### src/rtl/regwr_queue.sv
`default_nettype none
// ============================================================================
//  Module   : regwr_queue
//  Purpose  : In-order write-back queue in front of the register file write
//             port, with pending-write detection and youngest-value forwarding.
//  Revision : 1.0  initial release
// ============================================================================
module regwr_queue #(
    parameter int DEPTH  = 4,
    parameter int DATA_W = 64
) (
    input  logic                       Clk,
    input  logic                       ResetL,
    input  logic                       InValid,
    output logic                       InReady,
    input  logic [4:0]                 InRW,
    input  logic [DATA_W-1:0]          InData,
    output logic [4:0]                 RW,
    output logic [DATA_W-1:0]          BusW,
    output logic                       RegWr,
    input  logic [4:0]                 QRA,
    input  logic [4:0]                 QRB,
    output logic                       PendA,
    output logic                       PendB,
    output logic [DATA_W-1:0]          FwdA,
    output logic [DATA_W-1:0]          FwdB,
    output logic [$clog2(DEPTH+1)-1:0] Count
);

    localparam int         c_PTR_W = $clog2(DEPTH);
    localparam int         c_CNT_W = $clog2(DEPTH + 1);
    localparam logic [4:0] c_XZR   = 5'd31;

    logic [4:0]         r_rw   [DEPTH];
    logic [DATA_W-1:0]  r_data [DEPTH];
    logic [DEPTH-1:0]   r_valid;
    logic [c_PTR_W-1:0] r_head;
    logic [c_PTR_W-1:0] r_tail;
    logic [c_CNT_W-1:0] r_count;

    logic w_full;
    logic w_empty;
    logic w_doEnq;
    logic w_doDeq;

    assign w_full  = (r_count == c_CNT_W'(DEPTH));
    assign w_empty = (r_count == '0);
    assign InReady = !w_full;
    // Writes to XZR handshake normally but never occupy a slot.
    assign w_doEnq = InValid && InReady && (InRW != c_XZR);
    // The register file never stalls, so a non-empty head always retires.
    assign w_doDeq = !w_empty;
    assign Count   = r_count;

    assign RegWr = !w_empty;
    assign RW    = w_empty ? c_XZR : r_rw[r_head];
    assign BusW  = w_empty ? '0    : r_data[r_head];

    always_ff @(posedge Clk or negedge ResetL) begin
        if (!ResetL) begin
            r_head  <= '0;
            r_tail  <= '0;
            r_count <= '0;
            r_valid <= '0;
        end else begin
            if (w_doEnq) begin
                r_valid[r_tail] <= 1'b1;
                r_tail          <= r_tail + c_PTR_W'(1);
            end
            if (w_doDeq) begin
                r_valid[r_head] <= 1'b0;
                r_head          <= r_head + c_PTR_W'(1);
            end
            r_count <= r_count + c_CNT_W'(w_doEnq) - c_CNT_W'(w_doDeq);
        end
    end

    // Payload needs no reset: it is only observed through valid/count gating.
    always_ff @(posedge Clk) begin
        if (w_doEnq) begin
            r_rw[r_tail]   <= InRW;
            r_data[r_tail] <= InData;
        end
    end

    // Walk from head toward tail so the last hit is the youngest entry.
    function automatic logic [DATA_W:0] lookup(input logic [4:0] q);
        logic [c_PTR_W-1:0] idx;
        logic [DATA_W:0]    res;
        res = '0;
        for (int i = 0; i < DEPTH; i++) begin
            idx = r_head + c_PTR_W'(i);
            if ((q != c_XZR) && r_valid[idx] && (r_rw[idx] == q)) begin
                res = {1'b1, r_data[idx]};
            end
        end
        return res;
    endfunction

    always_comb begin
        {PendA, FwdA} = lookup(QRA);
        {PendB, FwdB} = lookup(QRB);
    end

endmodule
`default_nettype wire
### config.mk
export PLATFORM = asap7
export DESIGN_NAME = regwr_queue
export DESIGN_NICKNAME = d
export VERILOG_FILES = /design/src/rtl/regwr_queue.sv
export SDC_FILE = /design/constraint.sdc
export NUM_CORES = 1
export LEC_CHECK = 0
export BUFFER_PORTS_ARGS = -buffer_cell BUFx2_ASAP7_75t_R
export CAP_MARGIN = 20
export CORE_MARGIN = 1
export CORE_UTILIZATION = 27
export CORNER = BC
export DETAILED_ROUTE_END_ITERATION = 6
export PLACE_DENSITY_LB_ADDON = 0.08
export RECOVER_POWER = 100
export SLEW_MARGIN = 25
export SYNTH_ARGS = -nofsm -noshare
export SYNTH_HDL_FRONTEND = slang
export SYNTH_SLANG_ARGS = --single-unit
### constraint.sdc
# times in ps, capacitances in fF
create_clock -name Clk -period 281 [get_ports Clk]
set_input_delay 14.05 -clock Clk [delete_from_list [all_inputs] [get_ports Clk]]
set_output_delay 14.05 -clock Clk [all_outputs]
set_load 1 [all_outputs]
Yosys cells after proc, flatten, opt, wreduce, memory -nomap -nowiden
Memories as Yosys holds them, arrays and structs flattened.
Cells that the tools add are included.
Widths: inputs -> output; s select.
{ "totals": {"ff_bits": 11, "ram_bits": 276, "inputBits": 82, "output_inout_bits": 204, "elab_cells": 83, "mem_count": 2} }
{ "mem_list": {"columns": ["name", "depth", "width", "read_ports", "rd_clocked_by_memory_dff", "write_ports", "line", "text"], "rows": [
  ["r_data", 4, 64, 4, 0, 1, "35", "logic [DATA_W-1:0] r_data [DEPTH];"],
  ["r_rw", 4, 5, 4, 0, 1, "34", "logic [4:0] r_rw [DEPTH];"]
]} }
{ "classes": {"n_addsub": 6, "order_cmp": 7, "n_eq_ne": 12, "muxes": 26, "n_bitwise": 3, "reduce_logical": 23} }
{ "op_table": {"columns": ["operator", "n"], "rows": [
  ["$mux 65", 8],
  ["$mux 64", 1],
  ["$eq 5x5->1", 8],
  ["$logic_and 1x1->1", 20],
  ["$lt 2x3->1 const B", 5],
  ["$ne 5x5->1 const B", 3],
  ["$bmux 1 s2", 4],
  ["$mux 1", 8],
  ["$mux 4", 2],
  ["$mux 5", 1],
  ["$add 2x1->2 const B", 2],
  ["$add 2x2->2 const B", 2],
  ["$and 4x4->4", 1],
  ["$demux 1 s2", 2],
  ["$ge 2x1->1 const B", 2],
  ["$not 4->4", 1],
  ["$or 4x4->4", 1],
  ["$add 3x1->3", 1],
  ["$eq 3x3->1 const B", 1],
  ["$logic_not 3->1", 1],
  ["$sub 3x1->3", 1],
  ["$logic_not 1->1", 2]
]} }

Logic depth before layout (Yosys ltp)
Gate-level depths: netlist of run 1.
{ "logic_depth": {"ltp_word": 8, "ltp_mapped": 13, "ltp_nobuf": 8} }

Worst setup path before layout of run 1
OpenSTA, ideal clock, no wires.
{ "synth_timing": {"path_kind": "reg-to-output", "startpoint": "reg r_head[0]", "endpoint": "out FwdB[0]", "arrival_time_ps": 286.0, "required_time_ps": 267.0, "slack_ps": -19.0, "stages_incl_launch_ff": 13, "n_path_buf": 5, "cell_sequence": "DFFASRHQNx1 BUFx6f BUFx12f BUFx12f OA211x2 AOI21x1 NOR2x1 OR4x1 BUFx6f OR2x2 AOI211x1 BUFx6f AO21x2"} }
{ "synth_via": {"elab_chain_cells": 8, "elab_cells_between_ends": 29, "cone_classes": "3 x add/sub; 4 x eq/ne; 12 x mux; 8 x reduce/logical; 2 x memory"} }
{ "synth_lines": {"columns": ["item", "line", "text"], "rows": [
  ["from (decl)", "37", "logic [c_PTR_W-1:0] r_head;"],
  ["from (signal assigned)", "72", "r_head <= r_head + c_PTR_W'(1);"],
  ["parallel branches: the longest is 7 deep, another holds $mem_v2 4x5", null, null],
  ["$mux 65 (*)", "93", "if ((q != c_XZR) && r_valid[idx] && (r_rw[idx] == q)) begin"],
  ["to (decl)", "26", "output logic [DATA_W-1:0] FwdB,"]
]} }
Every way passes the cells marked *. The select of a mux whose other input is x is not followed.

Worst setup path after layout of run 1
{ "layout_timing": {"startpoint": "reg r_head[0]", "endpoint": "out FwdA[5]"} }
{ "layout_via": {"elab_chain_cells": 8, "elab_cells_between_ends": 29, "cone_classes": "3 x add/sub; 4 x eq/ne; 12 x mux; 8 x reduce/logical; 2 x memory"} }
{ "layout_lines": {"columns": ["item", "line", "text"], "rows": [
  ["parallel branches: the longest is 7 deep, another holds $mem_v2 4x5", null, null],
  ["$mux 65 (*)", "93", null],
  ["to (decl)", "25", "output logic [DATA_W-1:0] FwdA,"]
]} }
Marked as above.

==> reports/summary.txt, run 1 <==
status -> finished with violations
Cell Pwr Density -> 45,600 nW/um2
Seq cells post-synth -> 287
Finished Core Util -> 35.7%
share of cells above drive strength 1 -> 54.6%
CTS root buf -> BUFx8
Avg WL per Cell -> 3.14 um
clk sinks -> 287
Pleak -> 316 nW
fin crit share -> 143%
grt ovf -> 0
CTS tree -> done
Crit Path Class -> register to output port
crit path capture type -> output port
peak supply drop -> 9.59 mV
# diodes -> 0
TritonCTS buffer count -> 20
H-tree depth -> 1
Die Y -> 37.5 um
synth warn -> 1
final hold violation count -> 0
Die X-Extent -> 37.5 um
max cap viols -> 0
cell row count -> 131
Seq/Total Area, Yosys -> 24.9%
crit path max fanout -> 6
via-per-instance ratio -> 7.88
slowest stage delay, CP -> 42 ps
Final Total Pwr -> 20.4 mW
dpl ws -> -53.3 ps
Initial Utilization -> 27.1%
CP dominant cell by count -> BUFx3
Post-DP Area -> 376 um2
total routed wirelength -> 13,100 um
Setup WS post-layout -> -122 ps
vias in the first global route -> 29,100
HPWL Detailed -> 8600 um
global-route usage over all layers -> 10.5%
final net count -> 3,921
Crit-path slowest cell -> DFFASRHQNx1
DR vias -> 32,900
final setup violation count -> 199
GPL Wtd Cong -> 0.578
area delta synth->final -> 31.7%
I/O Buffers -> 285
die footprint -> 1400 um2
clock latency at the later pin of the worst-skew pair -> 72 ps
Post-Syn Instances -> 3,065
crit start category -> register
post-route minimum period -> 403 ps
worst slew pin tran -> 159 ps
largest net degree at the start of global routing -> 101
HP Class -> input port to register
final instance area -> 447 um2
clock transition at the registers of the reported paths -> 13 ps
first-pass GRT wire length -> 18,100 um
Clock Skew -> 7.18 ps
Rel. slew slack -> 50.3%
Max Freq -> 2480 MHz
antenna viol nets, final -> 0
failing checks -> negative setup slack
Multi-input gate area -> 229 um2
core area -> 1250 um2
Post-Syn Area -> 339 um2
RSZ-0062 raised after global routing -> true
register area -> 84.7 um2
Avg Cell Area, Syn -> 0.111 um2
Critical Path RT -> 267 ps
fin. max-slew vios -> 0
DRT iter0 DRCs -> 636
Clock Path Buffers -> 3
number of fill cells -> 6,339
First-pass DRT Iterations -> 5
synth unique cells -> 39
CP arrival -> 389 ps
Ports -> 286
drc violations -> 0
CP Cell Sequence -> BUFx6f -> BUFx12f -> BUFx12f -> AND2x4 -> AO21x1 -> OA21x2 -> XNOR2x2 -> OR4x1 -> BUFx3 -> BUFx3 -> OA21x2 -> BUFx6f -> AO22x2 -> AO21x1 -> BUFx3
-- metal layers --
layer / vias up / wire length [um] / global-route usage, %
M7: - / 0 / 0
M6: 0 / 0 / 0
M5: 2 / 330 / 1.56
M4: 251 / 970 / 1.75
M3: 1936 / 6250 / 21.6
M2: 18500 / 5570 / 26.0
M1: 12200 / - / -
-- what timing repair did --
action,in CTS,in global routing
hold buffers,364,1
pin swaps,64,85
setup buffers,41,30
endpoints found under the setup margin,199,200
cloned,50,14
gates resized for setup,423,230
endpoints found under the hold margin,291,1
-- worst max-delay path: cells and delay by family (launching register included) --
kind            cells  cell delay (ps)
buf+inv             7              112
flops               1               42
simple gates        2               43
xor+xnor            1               18
compound gates      5               96
-- synthesized netlist by cell type (all sizes together) --
cell | instances | area, um2
AND3 | 12 | 1.05
OA33 | 1 | 0.146
AOI211 | 6 | 1.05
AO222 | 1 | 0.175
TIEHI | 1 | 0.0437
INV | 221 | 9.70
BUF | 293 | 22.6
XOR2 | 1 | 0.175
AND2 | 293 | 25.7
OA211 | 286 | 33.4
AND4 | 6 | 0.612
AO22 | 128 | 16.8
OR3 | 77 | 6.74
AO221 | 15 | 2.19
AOI21 | 40 | 4.67
XNOR2 | 26 | 4.18
AO32 | 5 | 0.583
AOI22 | 5 | 0.729
NAND2 | 263 | 23.0
OR2 | 13 | 1.14
DFFASRHQN | 11 | 4.17
OR5 | 1 | 0.117
DFFHQN | 276 | 80.5
NAND3 | 3 | 0.481
AO211 | 5 | 1.17
NOR3 | 1 | 0.160
OR4 | 3 | 0.306
NOR2 | 149 | 13.0
AO21 | 717 | 63.6
OAI21 | 11 | 1.28
AND5 | 4 | 0.467
OA21 | 191 | 19.5
-- area by class of cell --
type                            instances  area share, %
Multi-Input combinational cell       2264           51.2
Timing Repair Buffer                 1034           23.5
Sequential cell                       287           18.9
Inverter                              221           2.20
Tap cell                              328           2.14
Clock buffer                           30           1.72
Clock inverter                          4          0.134
Tie cell                               11          0.108
-- kinds of logic (layout without fill, tap and decap cells) --
| logic type | count (synthesis) | after routing | share of synthesized area, % |
|---|---|---|---|
| xor+xnor | 27 | 27 | 1.28 |
| flops | 287 | 287 | 24.9 |
| compound gates | 1411 | 1412 | 42.8 |
| buf+inv | 514 | 1289 | 9.51 |
| other cells | 1 | 11 | 0.0129 |
| simple gates | 825 | 825 | 21.5 |
-- report_power, final --
part | internal [mW] | switching (mW) | total [mW]
combinational | 8.42 | 6.86 | 15.3
clock | 0.768 | 0.638 | 1.41
sequential | 2.96 | 0.702 | 3.66
-- sequential cells by signal, indices dropped and copies added (netlist names) --
signal	cells
Count	3
r_data	256
r_head	2
r_rw	20
r_tail	2
r_valid	4
-- final timing paths --
kind	end	slack, ps	from	depth (start not counted)
worst max-delay path	FwdA[5]	-122	r_head[0]	15
worst min-delay path	r_data[3][6]	6	InData[6]	5
worst max register to register	r_data[3][7]	13	Count[1]	8
worst min register to register	r_data[1][20]	47	r_data[1][20]	2
max in group asynchronous	r_valid[0]	229	ResetL	8
min in group asynchronous	r_valid[1]	12	ResetL	7
-- layout by cell type, fill, tap and decap left out, types with 45 or more instances in the layout --
master    count
INVx1       217
NAND2x2      45
AND2x2      261
AO21x1      607
BUFx2       551
BUFx3       269
AO22x1       82
NAND2x1     218
AO22x2       46
DFFHQNx1    276
AO21x2      110
OR3x1        77
NOR2x1      147
BUFx6f      111
OA21x2      192
OA211x2     286
BUFx12f      79
-- through the flow --
step	TNS [ps]	hold WS [ps]	instances
finish	-18511	5.88	4179
CTS	-18844	0.0676	4148
floorplan	-1201	-2.85	3075
global route	-21359	0.455	4179
global placement	-5521	17.2	3661
detailed placement	-5849	17.3	3661
No activity file was read; power rests on OpenSTA's default activity.
==> run 2, diff against run 1 <==
--- a/config.mk
+++ b/config.mk
@@ -9,9 +9,10 @@
 export CAP_MARGIN = 20
 export CORE_MARGIN = 1
-export CORE_UTILIZATION = 27
+export CORE_UTILIZATION = 52
 export CORNER = BC
 export DETAILED_ROUTE_END_ITERATION = 6
 export PLACE_DENSITY_LB_ADDON = 0.08
 export RECOVER_POWER = 100
+export SKIP_CTS_REPAIR_TIMING = 1
 export SLEW_MARGIN = 25
 export SYNTH_ARGS = -nofsm -noshare
==> constraint.sdc (replaced) <==
# times in ps, capacitances in fF
create_clock -name Clk -period 281 [get_ports Clk]
set_input_delay 42.15 -clock Clk [delete_from_list [all_inputs] [get_ports Clk]]
set_output_delay 42.15 -clock Clk [all_outputs]
set_load 1 [all_outputs]
==> run 2 against run 1 <==
Against the previous run: the flow still finishes with violations (negative setup slack); non-clock buffer count is 407 lower; sequential share of layout area is 3.0 points higher; clock skew is 0.24 ps lower; count of clock-buffer cells in the layout is 4 lower; utilization is 24 points higher; power is 14% lower; sequential power hardly changed; register-to-register slack worse by 13 ps; clock power is 12% lower; maximum frequency is 8.3% lower; critical path type unchanged; largest cell class unchanged; largest power group unchanged.
==> reports/summary.txt, run 2 (synthesized netlist as in run 1, its figures left out) <==
total routed wirelength -> 9430 um (-28%)
H-tree depth -> 1 (unchanged)
clock transition at the registers of the reported paths -> 15 ps (+2 ps)
Reg2Reg Setup Slack -> -0.3 ps (-13 ps)
Ports -> 286 (unchanged)
# diodes -> 0 (unchanged)
CP arrival -> 397 ps (+8 ps)
DRT iter0 DRCs -> 551 (-13%)
status -> finished with violations
cell row count -> 94 (-28%)
Worst R2R Start -> Count[1]
CP top delay family -> compound AO/OA/AOI/OAI gates
WL M2 -> 3360 um (-40%)
commonest non-fill, non-tap cell in the layout -> AO21x1
Clock Skew -> 6.94 ps (-0.236 ps)
largest net degree at the start of global routing -> 106 (+5.0%)
fin. max-slew vios -> 0 (unchanged)
DR vias -> 29,900 (-9.1%)
clk sinks -> 287 (unchanged)
max cap viols -> 0 (unchanged)
Largest regs -> r_data x256, r_rw x20, r_valid x4
CP endpoint -> FwdA[38]
number of fill cells -> 3,688 (-42%)
Max Freq -> 2280 MHz (-8.3%)
Crit-path slowest cell -> OA211x2
Finished Core Util -> 59.7% (+24 points)
HP Class -> input port to register
core area -> 647 um2 (-48%)
Critical Path RT -> 239 ps (-28 ps)
global-route usage over all layers -> 14.2% (+3.7 points)
clock latency at the later pin of the worst-skew pair -> 69 ps (-3 ps)
max FFs per register -> 256 (unchanged)
HPWL Detailed -> 6840 um (-21%)
RSZ-0062 raised after global routing -> true
Worst R2R Path Depth -> 7 (-1)
first-pass GRT wire length -> 14,000 um (-23%)
Critical Path Source -> r_head[0]
Buf/Inv on CP -> 5 (-2)
final setup violation count -> 200 (+0.50%)
reg2reg end -> r_data[0][38]
final net count -> 3,511 (-10%)
Final Total Pwr -> 17.6 mW (-14%)
Cell Pwr Density -> 45,400 nW/um2 (-0.26%)
Rel. slew slack -> 51.1% (+0.77 points)
Avg WL per Cell -> 2.56 um (-18%)
die footprint -> 759 um2 (-46%)
TritonCTS buffer count -> 18 (-10%)
area delta synth->final -> 13.9%
most flop-heavy register -> r_data
M3 Wirelength -> 4670 um (-25%)
commonest non-fill, non-tap cells in the layout -> AO21x1 (655), BUFx2 (384), AND2x2 (288)
crit start category -> register
vias in the first global route -> 26,400 (-9.4%)
crit path capture type -> output port
worst slew pin tran -> 157 ps (-2.47 ps)
First-pass DRT Iterations -> 4 (-1)
Clock Path Buffers -> 3 (unchanged)
Setup WS post-layout -> -158 ps (-36.6 ps)
grt ovf -> 0 (unchanged)
Crit Path Class -> register to output port
Die Y -> 27.5 um (-26%)
Top Layer Used -> M5
CP Cell Sequence -> BUFx10 -> BUFx6f -> BUFx12f -> BUFx16f -> OA211x2 -> AO21x1 -> AO221x1 -> AO22x1 -> BUFx2
via-per-instance ratio -> 8.14 (+3.4%)
slowest stage delay, CP -> 50 ps (+8 ps)
dpl ws -> -72.2 ps (-18.9 ps)
Levels on crit path -> 9 (-6)
M4 Wirelength -> 1080 um (+12%)
share of cells above drive strength 1 -> 45.3% (-9.3 points)
CTS tree -> done
Pleak -> 259 nW (-18%)
peak supply drop -> 16.7 mV (+74%)
Initial Utilization -> 52.5% (+25 points)
post-route minimum period -> 439 ps (+36.6 ps)
drc violations -> 0 (unchanged)
CTS root buf -> BUFx8
I/O Buffers -> 285 (unchanged)
failing checks -> negative setup slack
final hold violation count -> 0 (unchanged)
fin crit share -> 156% (+13 points)
antenna viol nets, final -> 0 (unchanged)
GPL Wtd Cong -> 0.604 (+4.6%)
Die X-Extent -> 27.5 um (-26%)
crit path max fanout -> 78 (+72)
## run 2: stage by stage
| stage | cell area [um2] | std cells | hold slack [ps] | TNS, ps |
|---|---|---|---|---|
| global placement | 372 | 3555 | 44.6 | -9318 |
| finish | 387 | 3675 | 2.84 | -24900 |
| detailed placement | 372 | 3555 | 44.7 | -9720 |
| CTS | 379 | 3585 | -27.8 | -24443 |
| floorplan | 341 | 3075 | 25.2 | -4665 |
| global route | 387 | 3675 | 0.295 | -25931 |
## run 2: where the power goes
part | switching, mW | total [mW] | internal (mW)
Combinational | 5.94 | 12.7 | 6.76
Clock | 0.574 | 1.24 | 0.661
Sequential | 0.671 | 3.63 | 2.96
Total | 7.18 | 17.6 | 10.4
## run 2: per-layer routing
metal | vias up | global-route usage (%)
M4 | 301 | 3.35
M2 | 16200 | 32.2
M6 | 0 | 0
M5 | 0 | 3.13
M7 | - | 0
M3 | 2007 | 30.1
M1 | 11400 | -
## run 2: final cells by class
cell class / instances / area (um2) / area share (%)
timing repair buffer: 627 / 54.0 / 14.0
clock buffer: 26 / 6.65 / 1.72
tap: 236 / 6.88 / 1.78
multi-input combinational: 2263 / 224 / 57.9
sequential: 287 / 84.7 / 21.9
clock inverter: 4 / 0.306 / 0.0792
tie: 11 / 0.481 / 0.124
inverter: 221 / 9.80 / 2.53
## run 2: worst min path at each step
stage          slack (ps)  cells past startpoint             to  startpoint
3_3_place_gp           45                      1     r_valid[1]  r_valid[1]
3_5_place_dp           45                      1     r_valid[1]  r_valid[1]
5_1_grt               0.3                      3  r_data[3][30]  InData[30]
6_report                3                      3  r_data[3][39]  InData[39]
2_1_floorplan          25                      0       Count[0]      ResetL
4_1_cts               -28                      1       Count[2]      ResetL
## run 2: worst register-to-register path, stage delays in order, from the launching register on
cell and delay, ps:
DFFASRHQNx1 48, NAND2x1 16, OR2x2 19, AND3x1 40
AND3x1 34, BUFx4 43, AND2x2 60, AO21x1 12
==> run 3, diff against run 2 <==
clock period = 490 ps   (was 281 ps; I/O delays follow)
==> run 3 against run 2 <==
Against the previous run: cell count fell by 7.1%; flip-flop and latch count stayed put; sequential power decreased by 43%; critical path type unchanged; die area is the same; power down 45%; combinational power is 46% lower; largest cell class unchanged; clock skew decreased by 1.5 ps; the run ends with max-capacitance violations, max-slew violations unresolved; non-clock buffer count fell by 265; count of clock-buffer cells in the layout increased by 1; clock power fell by 44%; utilization shrank 3.8 points.
==> reports/summary.txt, run 3 (synthesized netlist as in run 1, its figures left out) <==
Largest regs -> r_data x256, r_rw x20, r_valid x4
first-pass GRT wire length -> 13,600 um (-3.1%)
# diodes -> 0 (unchanged)
RSZ-0062 raised after global routing -> true
largest net degree at the start of global routing -> 161 (+52%)
Ports -> 286 (unchanged)
fin crit share -> 99.8%
number of fill cells -> 3,604 (-2.3%)
die footprint -> 759 um2 (unchanged)
share of cells above drive strength 1 -> 40.3% (-5.1 points)
clock latency at the later pin of the worst-skew pair -> 67 ps (-2 ps)
Finished Core Util -> 55.9% (-3.8 points)
TritonCTS buffer count -> 17 (-1)
Final Total Pwr -> 9.63 mW (-45%)
Post-DP Area -> 351 um2 (-5.5%)
total routed wirelength -> 9290 um (-1.4%)
WHS -> 8.25 ps (+5.41 ps)
antenna viol nets, final -> 0 (unchanged)
clock transition at the registers of the reported paths -> 13 ps (about the same)
max FFs per register -> 256 (unchanged)
CTS root buf -> BUFx8
max cap viols -> 2 (+2)
Crit Path Class -> register to output port
CTS tree -> done
commonest non-fill, non-tap cells in the layout -> AO21x1 (657), BUFx2 (299), AND2x2 (292)
final hold violation count -> 0 (unchanged)
Avg WL per Cell -> 2.72 um (+6.1%)
Critical Path RT -> 417 ps (+178 ps)
Clock Path Buffers -> 3 (unchanged)
I/O Buffers -> 285 (unchanged)
crit path max fanout -> 32 (-59%)
post-route minimum period -> 489 ps
First-pass DRT Iterations -> 4 (unchanged)
HPWL Detailed -> 5970 um (-13%)
clk sinks -> 287 (unchanged)
peak supply drop -> 7.06 mV (-58%)
crit path capture type -> output port
Pleak -> 237 nW (-8.5%)
global-route usage over all layers -> 13.7% (-0.47 points)
drc violations -> 0 (unchanged)
fin. max-slew vios -> 104 (+104)
DR vias -> 29,000 (-3.3%)
register area -> 84.7 um2 (unchanged)
failing checks -> max-capacitance violations, max-slew violations
final instance area -> 362 um2 (-6.4%)
grt ovf -> 0 (unchanged)
Die X-Extent -> 27.5 um (unchanged)
Cell Pwr Density -> 26,600 nW/um2 (-41%)
Clock Skew -> 5.48 ps (-1.46 ps)
most flop-heavy register -> r_data
via-per-instance ratio -> 8.48 (+4.1%)
GPL Wtd Cong -> 0.619 (+2.5%)
setup TNS -> 0 ps (+24,900 ps)
vias in the first global route -> 25,400 (-3.9%)
worst slew pin tran -> 399 ps (+243 ps)
HP Class -> input port to async pin
cell row count -> 94 (unchanged)
Die Y -> 27.5 um (unchanged)
DRT iter0 DRCs -> 702 (+27%)
final setup violation count -> 0 (-100%)
status -> finished with violations
CP arrival -> 416 ps (+18 ps)
final net count -> 3,249 (-7.5%)
Rel. slew slack -> -24.8% (-76 points)
Max Freq -> 2040 MHz
commonest non-fill, non-tap cell in the layout -> AO21x1
Initial Utilization -> 52.5% (unchanged)
Multi-input gate area -> 223 um2 (-0.26%)
area delta synth->final -> 6.64%
H-tree depth -> 1 (unchanged)
crit start category -> register
core area -> 647 um2 (unchanged)
[run 3: changes by cell type in the layout (fill, tap and decap cells not counted), moves of 3 or more]
cell	before	now
BUFx3	179	37
BUFx2	384	299
BUFx6f	51	16
NAND2x1	252	262
NAND2x2	11	1
AND2x2	288	292
AND2x4	5	1
BUFx12	2	5
BUFx16f	20	17
BUFx4f	6	3
[run 3: layout make-up]
cell class	instances	area share, %
clock buffer	27	1.79
clock inverter	3	0.0927
inverter	221	2.70
multi-input combinational	2267	61.7
sequential	287	23.4
tap	236	1.90
tie	11	0.133
timing repair buffer	362	8.33
[run 3: per-stage QoR]
| stage | instances | worst slack (ps) |
|---|---|---|
| global placement | 3353 | 53.0 |
| floorplan | 3075 | 109 |
| detailed placement | 3353 | 44.2 |
| global route | 3414 | -1.88 |
| finish | 3414 | 0.848 |
| CTS | 3383 | -29.2 |
[run 3: worst paths after layout]
| check | start | endpoint | slack (ps) | cells past startpoint |
|---|---|---|---|---|
| max | r_head[0] | FwdB[32] | 0.8 | 12 |
| min | ResetL | Count[1] | 8 | 1 |
| max reg2reg | Count[1] | r_data[3][21] | 49 | 7 |
| min reg2reg | r_valid[1] | r_valid[1] | 46 | 1 |
| max in group asynchronous | ResetL | r_head[0] | 469 | 1 |
| min in group Clk | InData[4] | r_data[3][4] | 21 | 2 |
[run 3: report_power, final]
group	switching (mW)	leakage, nW	internal (mW)	total, mW
Sequential	0.383	44.4	1.69	2.08
Combinational	3.32	186	3.54	6.85
Clock	0.329	6.56	0.369	0.698
[run 3: routing by layer]
metal	up-vias	track usage (%)	wire length, um
M1	10900	-	-
M7	-	0	0
M4	267	2.52	1030
M6	0	0	2
M2	15800	32.3	3430
M3	2024	28.9	4530
M5	2	2.78	300
[run 3: worst max-delay path: stages, from the launching register on]
cell,delay (ps)
DFFASRHQNx1,42
BUFx6f,18
BUFx12,22
INVx5,14
AO211x2,28
AND2x2,21
OAI21x1,8
AO221x2,39
BUFx4f,31
OR3x1,36
OA21x2,13
AO21x2,17
BUFx2,14
